==> src/rtl/mem_request_responder.sv <==
// Responder for the pipeline memory handshake: arbitrates data over instruction
// requests onto a single-ported RAM and returns one-cycle hit pulses with load data.
module mem_request_responder #(
  parameter int TIMEOUT = 64,
  parameter int WORD_W  = 32
) (
  input  logic              CLK,
  input  logic              nRST,
  input  logic              iREN,
  input  logic [WORD_W-1:0] iaddr,
  input  logic              dREN,
  input  logic              dWEN,
  input  logic [WORD_W-1:0] daddr,
  input  logic [WORD_W-1:0] dstore,
  output logic              ihit,
  output logic              dhit,
  output logic [WORD_W-1:0] iload,
  output logic [WORD_W-1:0] dload,
  output logic              memerr,
  output logic              ramREN,
  output logic              ramWEN,
  output logic [WORD_W-1:0] ramaddr,
  output logic [WORD_W-1:0] ramstore,
  input  logic [WORD_W-1:0] ramload,
  input  logic [1:0]        ramstate
);

  localparam int CNT_W = $clog2(TIMEOUT + 1);
  localparam logic [CNT_W-1:0] CNT_LAST = CNT_W'(TIMEOUT - 1);
  localparam logic [1:0] RAM_ACCESS = 2'd2;
  localparam logic [1:0] RAM_ERROR  = 2'd3;

  typedef enum logic [1:0] {
    IDLE    = 2'd0,
    SERVE_D = 2'd1,
    SERVE_I = 2'd2,
    DONE    = 2'd3
  } state_t;

  state_t             state_reg, state_next;
  logic [CNT_W-1:0]   cnt_reg, cnt_next;
  logic               err_reg, err_next;
  logic               op_write_reg, op_write_next;
  logic               from_d_reg, from_d_next;
  logic [WORD_W-1:0]  addr_reg, addr_next;
  logic [WORD_W-1:0]  store_reg, store_next;
  logic [WORD_W-1:0]  iload_reg, iload_next;
  logic [WORD_W-1:0]  dload_reg, dload_next;

  logic ram_access;
  logic ram_fail;
  logic still_requested;

  always_ff @(posedge CLK or negedge nRST) begin
    if (!nRST) begin
      state_reg    <= IDLE;
      cnt_reg      <= '0;
      err_reg      <= 1'b0;
      op_write_reg <= 1'b0;
      from_d_reg   <= 1'b0;
      addr_reg     <= '0;
      store_reg    <= '0;
      iload_reg    <= '0;
      dload_reg    <= '0;
    end else begin
      state_reg    <= state_next;
      cnt_reg      <= cnt_next;
      err_reg      <= err_next;
      op_write_reg <= op_write_next;
      from_d_reg   <= from_d_next;
      addr_reg     <= addr_next;
      store_reg    <= store_next;
      iload_reg    <= iload_next;
      dload_reg    <= dload_next;
    end
  end

  always_comb begin
    state_next    = state_reg;
    cnt_next      = cnt_reg;
    err_next      = err_reg;
    op_write_next = op_write_reg;
    from_d_next   = from_d_reg;
    addr_next     = addr_reg;
    store_next    = store_reg;
    iload_next    = iload_reg;
    dload_next    = dload_reg;

    ram_access      = (ramstate == RAM_ACCESS);
    ram_fail        = (ramstate == RAM_ERROR) || (cnt_reg == CNT_LAST);
    still_requested = (state_reg == SERVE_D) ? (dREN | dWEN) : iREN;

    case (state_reg)
      IDLE: begin
        if (dREN || dWEN) begin
          state_next    = SERVE_D;
          addr_next     = daddr;
          store_next    = dstore;
          op_write_next = dWEN;
          from_d_next   = 1'b1;
          cnt_next      = '0;
          err_next      = 1'b0;
        end else if (iREN) begin
          state_next    = SERVE_I;
          addr_next     = iaddr;
          op_write_next = 1'b0;
          from_d_next   = 1'b0;
          cnt_next      = '0;
          err_next      = 1'b0;
        end
      end

      SERVE_D, SERVE_I: begin
        // Completion outranks abort so a request dropped on the ACCESS cycle still hits.
        if (ram_access) begin
          state_next = DONE;
          if (state_reg == SERVE_I) begin
            iload_next = ramload;
          end else if (!op_write_reg) begin
            dload_next = ramload;
          end
        end else if (ram_fail) begin
          state_next = DONE;
          err_next   = 1'b1;
          if (state_reg == SERVE_I) begin
            iload_next = '0;
          end else if (!op_write_reg) begin
            dload_next = '0;
          end
        end else if (!still_requested) begin
          state_next = IDLE;
        end else begin
          cnt_next = cnt_reg + CNT_W'(1);
        end
      end

      DONE: begin
        state_next = IDLE;
      end

      default: begin
        state_next = IDLE;
      end
    endcase
  end

  // Every output decodes from flops only, so nothing here is combinational from inputs.
  assign ramREN   = (state_reg == SERVE_I) || ((state_reg == SERVE_D) && !op_write_reg);
  assign ramWEN   = (state_reg == SERVE_D) && op_write_reg;
  assign ramaddr  = addr_reg;
  assign ramstore = store_reg;
  assign dhit     = (state_reg == DONE) && from_d_reg;
  assign ihit     = (state_reg == DONE) && !from_d_reg;
  assign memerr   = (state_reg == DONE) && err_reg;
  assign iload    = iload_reg;
  assign dload    = dload_reg;

endmodule
==> config.mk <==
export PLATFORM = ihp-sg13g2
export DESIGN_NAME = mem_request_responder
export DESIGN_NICKNAME = d
export VERILOG_FILES = /design/src/rtl/mem_request_responder.sv
export SDC_FILE = /design/constraint.sdc
export NUM_CORES = 1
export LEC_CHECK = 0
export BUFFER_PORTS_ARGS = -buffer_cell sg13g2_buf_2
export CORE_MARGIN = 20
export CORE_UTILIZATION = 40
export DETAILED_ROUTE_END_ITERATION = 12
export PLACE_DENSITY = 0.69
export SLEW_MARGIN = 20
export SYNTH_ARGS = -nofsm -noshare
export SYNTH_HDL_FRONTEND = slang
export SYNTH_SLANG_ARGS = --single-unit
==> constraint.sdc <==
create_clock -name CLK -period 1 [get_ports CLK]
set_input_delay 0.1 -clock CLK [delete_from_list [all_inputs] [get_ports CLK]]
set_output_delay 0.1 -clock CLK [all_outputs]
set_load 0.01 [all_outputs]
==> results.md, run 1 <==
| Quantity | Value |
|---|---|
| Detail Route Metal3 WL | 13,100 um |
| Total gr overflow | 0 |
| Kind of capture point of the worst setup path | output port |
| Worst clock skew on the final layout | 0.00521 ns |
| Total standard cell area after synthesis | 11,100 sq um |
| Max-fanout violation count | 1 |
| Hold Path Sink | ramaddr[17] |
| Hold slack | 0.0191 ns |
| Number of H-tree levels | 5 |
| Largest net degree at the start of global routing | 17 |
| Power per cell area | 1520 nW/um^2 |
| Total count of max-transition violations in the final report | 0 |
| Max Clk Rate | 910 MHz |
| Die outline width | 206 um |
| DR vias | 5,346 |
| TritonRoute pass-1 iters | 5 |
| Number of well taps | 0 |
| Root buffer cell | sg13g2_buf_8 |
| Fill cell instance count of the final layout | 1,225 |
| Avg Vias per Cell | 5.41 |
| Outcome | finished with violations |
| Metal2 WL | 15,500 um |
| Worst hold path cell count | 3 |
| Worst-path fanout max | 3 |
| Setup crit start kind | register |
| Number of distinct library cells after synthesis | 28 |
| IR Drop Worst-Case VDD | 17.7 mV |
| Transition time of the tightest slew-check pin | 0.224 ns |
| Hold_sp | daddr[17] |
| Share of the yosys chip area belonging to registers | 62.0% |
| Leakage power figure | 783 nW |
| Setup slack after placement | -0.104 ns |
| Core Region | 27,000 sq um |
| Final-report setup violation count | 74 |
| Antenna violations before repair | 0 |
| Amount of wire on Metal4 after detailed routing | 346 um |
| Fin util | 64.6% |
| Boundary Pins | 268 |
| Category of the most critical setup path | register to output port |
| Die area | 42,600 sq um |
| Overall fraction of global-route tracks in use | 9.01% |
| Worst slew margin relative to its limit | 91.1% |
| TritonCTS clock tree | done |
| Main area contributors after synthesis | sg13g2_dfrbpq_1, sg13g2_mux2_1, sg13g2_nand2_1 |
| Number of global-route vias before repair | 5,878 |
| Average instance area after synthesis | 22.1 sq um |
| Inserted Clock Buffers | 49 |
| Top cell type by total area after synthesis | sg13g2_dfrbpq_1 |
| Highest signal layer in the routed design | Metal4 |
| RD Place Congestion | 0.652 |
| Clock period minus final worst setup slack | 1.10 ns |
| Leading register cell type out of synthesis | sg13g2_dfrbpq_1 |
| Multi-input combinational cell area | 3770 sq um |
| Antenna diodes | 0 |
| Max Root-Sink Buffers | 3 |
| Worst reg2reg startpoint | cnt_reg[2] |
| Sequential standard cell area | 6860 sq um |
| Worst EP required | 0.90 ns |
| Slack of the worst reg-to-reg path | -0.08 ns |
| Worst-case setup margin in the final layout | -0.0991 ns |
| Critical Path AT | 1.00 ns |
| Standard-cell rows | 43 |
| Violated checks | fanout limit, setup timing |
| Cell depth of the worst flop-to-flop path | 8 |
| Gate Count Post-Synth | 500 |
| Fraction of synthesized cell area taken by the top area cell type | 62.0% |
| Tcrit/Tclk final | 110% |
| Growth of design area from synthesis to finish | 57.7% |
| Ratio of cells with drive above 1 in the final layout | 42.3% |
| Seq cells post-synth | 140 |
| Worst-skew pair later-pin latency | 0.37 ns |
| Fin area | 17,400 sq um |
| Die height | 206 um |
| Hold Path Class | primary input to register |
| Initial core utilization | 41.0% |
| RSZ-0062 raised after global routing | true |
| Port bufs | 267 |
| First-pass GRT wire length | 43,000 um |
| End of the worst register-to-register path | dload[1] |
| DRT antenna net count | 0 |
| Clock sink count | 140 |
| First-iteration detailed-routing DRC count | 189 |
| Clock input transition at the sequential cells of the worst setup and hold paths | 0.02 ns |
| Final routed wirelength across all metal layers | 28,900 um |
| Syn nets | 635 |
| Number of warnings reported in the yosys synthesis log | 1 |
| Post-route insts no fill | 989 |
| Final number of hold-violating endpoints | 0 |
| Post-route DRC | 0 |
| Post-detailed-placement half-perimeter wirelength | 21,600 um |
| Wirelength per Cell | 29.3 um |
| Placed instance area | 14,300 sq um |
| Final net count | 1,114 |
| Cell count after placement | 837 |
| Reported max-cap violation count | 0 |
==> routing by layer <==
metal | up-vias | global-route usage (%)
Metal1 | 2799 | -
Metal2 | 2488 | 22.1
Metal3 | 59 | 14.7
Metal4 | 0 | 0.0633
Metal5 | - | 0
==> worst max-delay path, stage by stage (launching register included) <==
cell and delay (ns):
sg13g2_dfrbpq_2 0.19, sg13g2_buf_2 0.09, sg13g2_nor2b_2 0.06, sg13g2_nor2b_2 0.12
sg13g2_or2_1 0.09, sg13g2_buf_8 0.08
==> cell usage in the layout, fill, tap and decap left out, drive strengths merged, types with 5 or more instances in the layout <==
cell and count:
o21ai 76, a21oi 5, dlygate4sd3 73, inv 16, dfrbpq 140, mux2 97
nor2 5, buf 439, nand2 106
==> synthesized netlist by cell type (all sizes together) (2+ instances only) <==
master,n
dfrbpq,140
a22oi,2
and3,2
nand2,106
and2,4
nand3b,2
inv,4
or2,3
a21o,3
nor2b,4
o21ai,76
a21oi,5
nor3,2
nor2,5
xnor2,2
nand2b,4
mux2,97
buf,35
==> area by class of cell <==
type,count,area share [%]
flip-flops and latches,140,39.3
inverters,4,0.125
repair buffers,463,29.9
clock inverters,12,0.374
multi-input cells,321,21.6
clock buffers,49,8.62
==> through the flow <==
step	setup TNS [ns]	power [mW]
after floorplan	-3.19	15.7
after global placement	-3.98	18.9
after detailed placement	-6.01	19.1
after CTS	-5.61	26.4
after global routing	-10.97	27.7
final	-3.68	26.5
==> power by group <==
| part | internal, mW | switching, mW |
|---|---|---|
| clock | 4.77 | 2.03 |
| combinational | 4.10 | 3.19 |
| sequential | 11.4 | 1.04 |
==> timing repair <==
| item | CTS | global route |
|---|---|---|
| endpoints found under the hold margin | 102 | 2 |
| setup buffers | 13 | 5 |
| gates resized for setup | 27 | 21 |
| pin swaps | 8 | 11 |
| setup endpoints to repair | 76 | 133 |
| hold buffers | 71 | 2 |
==> worst max path at each step <==
stage	from	slack, ns	endpoint	cells past startpoint
after global placement	state_reg[0]	-0.07	dload[9]	6
after floorplan	cnt_reg[0]	-0.06	iload[10]	9
final	state_reg[1]	-0.1	ramREN	5
after global routing	cnt_reg[2]	-0.19	dload[1]	8
after CTS	cnt_reg[0]	-0.10	cnt_reg[4]	8
after detailed placement	cnt_reg[2]	-0.10	cnt_reg[4]	7
==> logic make-up after synthesis <==
| family | count (synthesis) | synth area share, % |
|---|---|---|
| AO/OA/AOI/OAI | 86 | 7.18 |
| XOR/XNOR | 2 | 0.262 |
| buffers and inverters | 39 | 5.02 |
| flip-flops | 140 | 62.0 |
| multiplexers | 97 | 15.9 |
| AND/OR/NAND/NOR | 136 | 9.64 |
(Power assumes the default switching activity.)
==> run 2: changes to the inputs <==
CORE_ASPECT_RATIO = 1.4   (was default)
CORE_MARGIN = default   (was 20)
==> results.md, run 2 (synthesis results as in run 1) <==
| Quantity | Value | vs previous |
|---|---|---|
| Die height | 232 um | was 206 um |
| Core Region | 27,000 sq um | about the same |
| Leakage power figure | 748 nW | was 783 nW |
| Max-fanout violation count | 1 | unchanged |
| Hold_sp | daddr[29] | was daddr[17] |
| Root buffer cell | sg13g2_buf_8 | unchanged |
| Standard-cell rows | 51 | was 43 |
| Amount of wire on Metal4 after detailed routing | 1470 um | was 346 um |
| First-iteration detailed-routing DRC count | 370 | was 189 |
| Clock sink count | 140 | unchanged |
| Hold Path Sink | ramaddr[29] | was ramaddr[17] |
| Metal2 WL | 17,800 um | was 15,500 um |
| Clock period minus final worst setup slack | 1.15 ns | was 1.10 ns |
| Worst-path fanout max | 6 | was 3 |
| TritonRoute pass-1 iters | 4 | was 5 |
| Cell count after placement | 838 | was 837 |
| Outcome | finished with violations | unchanged |
| Setup crit start kind | register | unchanged |
| Overall fraction of global-route tracks in use | 9.87% | was 9.01% |
| Worst-case setup margin in the final layout | -0.148 ns | was -0.0991 ns |
| RD Place Congestion | 0.617 | was 0.652 |
| Worst hold path cell count | 3 | unchanged |
| Number of H-tree levels | 5 | unchanged |
| Transition time of the tightest slew-check pin | 0.230 ns | was 0.224 ns |
| Growth of design area from synthesis to finish | 69.0% | was 57.7% |
| DRT antenna net count | 0 | unchanged |
| Reported max-cap violation count | 0 | unchanged |
| Total count of max-transition violations in the final report | 0 | unchanged |
| Worst clock skew on the final layout | 0.0313 ns | was 0.00521 ns |
| Number of global-route vias before repair | 5,868 | was 5,878 |
| Total gr overflow | 0 | unchanged |
| Cell Chain, Critical Path | nand4_1 -> o21ai_1 -> buf_2 -> nand2_2 -> buf_8 -> buf_16 -> buf_16 -> o21ai_1 | was buf_2 -> nor2b_2 -> nor2b_2 -> or2_1 -> buf_8 |
| Top delay family on crit path | buffers and inverters | was simple AND/OR/NAND/NOR gates |
| Wirelength per Cell | 31.8 um | was 29.3 um |
| Die area | 40,700 sq um | was 42,600 sq um |
| Post-detailed-placement half-perimeter wirelength | 21,200 um | was 21,600 um |
| RSZ-0062 raised after global routing | true | unchanged |
| Worst reg2reg startpoint | cnt_reg[1] | was cnt_reg[2] |
| Category of the most critical setup path | register to register | was register to output port |
| Slack of the worst reg-to-reg path | -0.15 ns | was -0.08 ns |
| Post-route insts no fill | 1,028 | was 989 |
| Antenna violations before repair | 0 | unchanged |
| Clock input transition at the sequential cells of the worst setup and hold paths | 0.03 ns | was 0.02 ns |
| Number of well taps | 0 | unchanged |
| Final number of hold-violating endpoints | 0 | unchanged |
| Crit path max-delay cell type | sg13g2_dfrbpq_1 | was sg13g2_dfrbpq_2 |
| Worst-skew pair later-pin latency | 0.37 ns | about the same |
| Final routed wirelength across all metal layers | 32,700 um | was 28,900 um |
| Inserted Clock Buffers | 49 | unchanged |
| Kind of capture point of the worst setup path | register | was output port |
| Tcrit/Tclk final | 115% | was 110% |
| Worst slew margin relative to its limit | 90.8% | was 91.1% |
| Worst EP required | 1.23 ns | was 0.90 ns |
| Antenna diodes | 0 | unchanged |
| DR vias | 5,859 | was 5,346 |
| Largest net degree at the start of global routing | 17 | unchanged |
| Most frequent cells in the layout | sg13g2_buf_2, sg13g2_dfrbpq_1, sg13g2_dlygate4sd3_1 | was sg13g2_buf_2, sg13g2_dfrbpq_1, sg13g2_mux2_1 |
| IR Drop Worst-Case VDD | 17.7 mV | about the same |
| Most common cell after layout, fill and taps aside | sg13g2_buf_2 | unchanged |
| Cell depth of the worst flop-to-flop path | 8 | unchanged |
| First-pass GRT wire length | 45,300 um | was 43,000 um |
| Critical Path AT | 1.37 ns | was 1.00 ns |
| Power per cell area | 1470 nW/um^2 | was 1520 nW/um^2 |
| Total Power Consumption | 27.4 mW | was 26.5 mW |
| Port bufs | 267 | unchanged |
| End of the worst register-to-register path | dload[21] | was dload[1] |
| Max Clk Rate | 871 MHz | was 910 MHz |
| Final net count | 1,153 | was 1,114 |
| Ratio of cells with drive above 1 in the final layout | 42.9% | was 42.3% |
| Final-report setup violation count | 88 | was 74 |
| Number of buffers and inverters on the critical path | 4 | was 2 |
| Die outline width | 176 um | was 206 um |
| Peak per-stage delay on the critical path | 0.18 ns | was 0.19 ns |
| TritonCTS clock tree | done | unchanged |
| Avg Vias per Cell | 5.70 | was 5.41 |
| Fill cell instance count of the final layout | 1,079 | was 1,225 |
| Hold Path Class | primary input to register | unchanged |
| Violated checks | fanout limit, setup timing | unchanged |
| Boundary Pins | 268 | unchanged |
| Initial core utilization | 40.9% | was 41.0% |
| Max Root-Sink Buffers | 3 | unchanged |
| Post-route DRC | 0 | unchanged |
| Detail Route Metal3 WL | 13,400 um | was 13,100 um |
## run 2: stage by stage
stage	util (%)	setup slack [ns]	hold slack [ns]	setup TNS, ns	area [sq um]
after detailed placement	53.2	-0.132	0.275	-7.25	14400
after CTS	65.8	-0.124	0.00110	-5.52	17800
after global routing	69.2	-0.205	0.0247	-8.78	18700
final	69.2	-0.148	0.0289	-4.84	18700
after global placement	53.2	-0.0692	0.271	-3.85	14400
after floorplan	-	-0.0553	0.197	-3.19	11300
## run 2: final cells by class
class / instances / area, sq um / area share [%]
timing repair buffer: 502 / 6410 / 34.3
multi-input combinational: 321 / 3830 / 20.5
inverter: 4 / 21.8 / 0.116
sequential: 140 / 6860 / 36.7
clock inverter: 12 / 65.3 / 0.349
clock buffer: 49 / 1500 / 8.05
## run 2: worst min-delay path, delay by kind of cell
| family | cells | cell delay (ns) |
|---|---|---|
| mux | 2 | 0.17 |
| buf+inv | 1 | 0.05 |
## run 2: worst max path at each step
| stage | start | to | slack, ns | depth (start not counted) |
|---|---|---|---|---|
| after floorplan | cnt_reg[0] | iload[10] | -0.06 | 9 |
| after global placement | cnt_reg[3] | iload[0] | -0.07 | 7 |
| after detailed placement | cnt_reg[2] | iload[23] | -0.13 | 7 |
| after CTS | state_reg[1] | ramREN | -0.12 | 5 |
| after global routing | cnt_reg[1] | cnt_reg[2] | -0.21 | 8 |
| final | cnt_reg[1] | dload[21] | -0.15 | 8 |
## run 2: power by group
| part | internal (mW) | switching, mW | total [mW] |
|---|---|---|---|
| clock network | 4.77 | 2.04 | 6.82 |
| logic | 4.59 | 3.46 | 8.05 |
| registers | 11.4 | 1.14 | 12.5 |
## run 2: layer usage
metal / global-route usage, % / share of wire [%]
Metal2: 25.5 / 55
Metal3: 14.6 / 41
Metal4: 0.624 / 4.5
Metal5: 0 / 0
## run 2: what timing repair did
action / in CTS / in global routing
setup endpoints to repair: 102 / 90
gates resized for setup: 53 / 35
hold endpoints to repair: 107 / 21
setup buffers: 15 / 10
pin swaps: 7 / 12
hold buffers: 76 / 32
==> run 3: changes to the inputs <==
ABC_AREA = 1   (was default)
SKIP_CTS_REPAIR_TIMING = 1   (was default)
==> results.md, run 3 <==
| Quantity | Value | vs previous |
|---|---|---|
| Peak per-stage delay on the critical path | 0.18 ns | about the same |
| Die outline width | 175 um | was 176 um |
| Reported max-cap violation count | 0 | unchanged |
| Main area contributors after synthesis | sg13g2_dfrbpq_1, sg13g2_o21ai_1, sg13g2_nand2_1 | was sg13g2_dfrbpq_1, sg13g2_mux2_1, sg13g2_nand2_1 |
| Worst hold path cell count | 3 | unchanged |
| Cell count after placement | 938 | was 838 |
| Final routed wirelength across all metal layers | 29,900 um | was 32,700 um |
| Dominant cell type by count on the critical path | sg13g2_nand2_2 |  |
| Worst-skew pair later-pin latency | 0.36 ns | was 0.37 ns |
| Crit path max-delay cell type | sg13g2_dfrbpq_2 | was sg13g2_dfrbpq_1 |
| Kind of capture point of the worst setup path | register | unchanged |
| Max-fanout violation count | 1 | unchanged |
| Clock input transition at the sequential cells of the worst setup and hold paths | 0.03 ns | about the same |
| Most frequent cells in the layout | sg13g2_buf_2, sg13g2_nand2_1, sg13g2_dfrbpq_1 | was sg13g2_buf_2, sg13g2_dfrbpq_1, sg13g2_dlygate4sd3_1 |
| Total gr overflow | 0 | unchanged |
| Total standard cell area after synthesis | 11,000 sq um | was 11,100 sq um |
| Core Region | 26,900 sq um | was 27,000 sq um |
| Growth of design area from synthesis to finish | 60.9% | was 69.0% |
| First-pass GRT wire length | 40,300 um | was 45,300 um |
| Hold slack | -0.0140 ns | was 0.0289 ns |
| Max Clk Rate | 877 MHz | was 871 MHz |
| Total count of max-transition violations in the final report | 0 | unchanged |
| Worst slew margin relative to its limit | 91.3% | was 90.8% |
| Gate Count Post-Synth | 584 | was 500 |
| Initial core utilization | 41.0% | was 40.9% |
| Clock share of power | 27.0% | was 24.9% |
| Tcrit/Tclk final | 114% | was 115% |
| Worst-case setup margin in the final layout | -0.140 ns | was -0.148 ns |
| Worst reg2reg startpoint | cnt_reg[1] | unchanged |
| RD Place Congestion | 0.603 | was 0.617 |
| Setup slack after placement | -0.145 ns | was -0.132 ns |
| Cell depth of the worst flop-to-flop path | 8 | unchanged |
| TritonCTS clock tree | done | unchanged |
| Final-report setup violation count | 77 | was 88 |
| Post-detailed-placement half-perimeter wirelength | 21,400 um | was 21,200 um |
| Transition time of the tightest slew-check pin | 0.219 ns | was 0.230 ns |
| RSZ-0062 raised after global routing | true | unchanged |
| Number of H-tree levels | 5 | unchanged |
| Most instantiated library cell after synthesis | sg13g2_nand2_1 | was sg13g2_dfrbpq_1 |
| Largest net degree at the start of global routing | 17 | unchanged |
| Seq cells post-synth | 140 | unchanged |
| Net switching power of the design | 5.98 mW | was 6.64 mW |
| Clock period minus final worst setup slack | 1.14 ns | was 1.15 ns |
| Critical Path AT | 1.36 ns | was 1.37 ns |
| Gate power share | 26.7% | was 29.4% |
| Ratio of cells with drive above 1 in the final layout | 36.5% | was 42.9% |
| Final net count | 1,232 | was 1,153 |
| DRT antenna net count | 0 | unchanged |
| Register share of total power | 46.3% | was 45.7% |
| Violated checks | hold timing, fanout limit, setup timing | was fanout limit, setup timing |
| Antenna diodes | 0 | unchanged |
| Worst-path fanout max | 7 | was 6 |
| Category of the most critical setup path | register to register | unchanged |
| Boundary Pins | 268 | unchanged |
| Number of global-route vias before repair | 5,734 | was 5,868 |
| Inserted Clock Buffers | 49 | unchanged |
| Overall fraction of global-route tracks in use | 8.73% | was 9.87% |
| Hold Path Sink | ramaddr[6] | was ramaddr[29] |
| Avg Vias per Cell | 5.41 | was 5.70 |
| DR vias | 5,991 | was 5,859 |
| Worst EP required | 1.22 ns | was 1.23 ns |
| Root buffer cell | sg13g2_buf_8 | unchanged |
| IR Drop Worst-Case VDD | 18.8 mV | was 17.7 mV |
| Post-route DRC | 0 | unchanged |
| Hold Path Class | primary input to register | unchanged |
| Hold_sp | daddr[6] | was daddr[29] |
| Most common cell after layout, fill and taps aside | sg13g2_buf_2 | unchanged |
| Standard-cell rows | 51 | unchanged |
| TritonRoute pass-1 iters | 4 | unchanged |
| Number of distinct library cells after synthesis | 21 | was 28 |
| Final number of hold-violating endpoints | 2 | was 0 |
| Average instance area after synthesis | 18.9 sq um | was 22.1 sq um |
| Fraction of synthesized cell area taken by the top area cell type | 62.1% | was 62.0% |
| Wirelength per Cell | 27.0 um | was 31.8 um |
| Outcome | finished with violations | unchanged |
| Number of well taps | 0 | unchanged |
| Worst clock skew on the final layout | 0.00454 ns | was 0.0313 ns |
| Number of warnings reported in the yosys synthesis log | 1 | unchanged |
| First-iteration detailed-routing DRC count | 316 | was 370 |
| Syn nets | 719 | was 635 |
| Setup crit start kind | register | unchanged |
| Leading register cell type out of synthesis | sg13g2_dfrbpq_1 | unchanged |
| Setup total negative slack | -5.99 ns | was -4.84 ns |
| Clock sink count | 140 | unchanged |
| Slack of the worst reg-to-reg path | -0.14 ns | was -0.15 ns |
| Fraction of power spent switching nets | 23.8% | was 24.2% |
| Top cell type by total area after synthesis | sg13g2_dfrbpq_1 | unchanged |
| Start point of the critical path | cnt_reg[1] | unchanged |
| Antenna violations before repair | 0 | unchanged |
| Share of the yosys chip area belonging to registers | 62.1% | was 62.0% |
| Die height | 232 um | about the same |
| Cell Chain, Critical Path | nand2_2 -> nor3_2 -> nand4_1 -> nand2_2 -> nand2_2 -> buf_2 -> buf_4 -> o21ai_1 | was nand4_1 -> o21ai_1 -> buf_2 -> nand2_2 -> buf_8 -> buf_16 -> buf_16 -> o21ai_1 |
| Max Root-Sink Buffers | 3 | unchanged |
| Leading post-synthesis cells by instance count | sg13g2_nand2_1, sg13g2_dfrbpq_1, sg13g2_o21ai_1, sg13g2_mux2_1, sg13g2_nand2b_1 | was sg13g2_dfrbpq_1, sg13g2_nand2_1, sg13g2_mux2_1, sg13g2_o21ai_1 |
| Power per cell area | 1410 nW/um^2 | was 1470 nW/um^2 |
| Leakage power figure | 760 nW | was 748 nW |
| Die area | 40,600 sq um | was 40,700 sq um |
| Post-route insts no fill | 1,107 | was 1,028 |
| Internal power consumption | 19.2 mW | was 20.8 mW |
| End of the worst register-to-register path | iload[19] | was dload[21] |
| Port bufs | 267 | unchanged |
==> run 3: cell count changes after synthesis, sizes merged, moves of 2 or more <==
cell and delta:
a21o -3, a22oi -2, and2 -3, and3 -2, buf +3, inv +8, mux2 -64, nand2 +48
nand2b +28, nand3 +10, nand3b -2, nor2 +8, o21ai +55
==> run 3: kinds of logic after synthesis <==
logic type | count (synthesis) | share of synthesized area (%)
muxes | 33 | 5.42
AOI/OAI and AO/OA | 137 | 11.3
xor gates and xnor gates | 2 | 0.263
buffers and inverters | 50 | 5.18
DFF | 140 | 62.1
and+or+nand+nor | 222 | 15.7
==> run 3: how the worst max path moves through the flow <==
| stage | depth (start not counted) | end | slack (ns) |
|---|---|---|---|
| 2_1_floorplan | 8 | iload[1] | -0.11 |
| 3_3_place_gp | 6 | dload[17] | -0.13 |
| 3_5_place_dp | 9 | ramaddr[26] | -0.14 |
| 4_1_cts | 5 | ramREN | -0.23 |
| 5_1_grt | 8 | dload[13] | -0.21 |
| 6_report | 8 | iload[19] | -0.14 |
==> run 3: final cells by class <==
class	count	area (sq um)
Inverter	12	70.8
Timing Repair Buffer	500	5620
Sequential cell	140	6870
Clock inverter	12	65.3
Clock buffer	49	1500
Multi-Input combinational cell	394	3640
Fill cell	1202	9160
==> run 3: through the flow <==
stage                     area (sq um)  total power, mW  util, %
after floorplan                  11100             14.5        -
after global placement           14400             17.8     53.4
after detailed placement         14400             17.9     53.4
after CTS                        16000             24.7     59.3
after global routing             17800             26.2     66.0
final                            17800             25.1     66.0
==> run 3: power groups by stage <==
stage	registers [mW]	logic [mW]	clock network [mW]
3_3_place_gp	11.6	6.17	0
3_5_place_dp	11.6	6.26	0
4_1_cts	11.6	6.27	6.86
2_1_floorplan	11.9	2.53	0
5_1_grt	11.8	7.27	7.14
6_report	11.6	6.71	6.79
==> run 3: per-layer routing <==
layer / global-route usage, % / vias to the layer above / wire [um] / part of all wire (%)
Metal5: 0 / - / 0 / 0
Metal4: 0 / 0 / 757 / 2.5
Metal3: 14.6 / 116 / 13300 / 45
Metal2: 20.9 / 2780 / 15800 / 53
Metal1: - / 3095 / - / -
==> run 3: worst max-delay path: cells and delay by family, from the launching register on <==
family / cells / cell delay, ns
compound gates: 1 / 0.10
simple gates: 5 / 0.50
flops: 1 / 0.18
buf+inv: 2 / 0.21
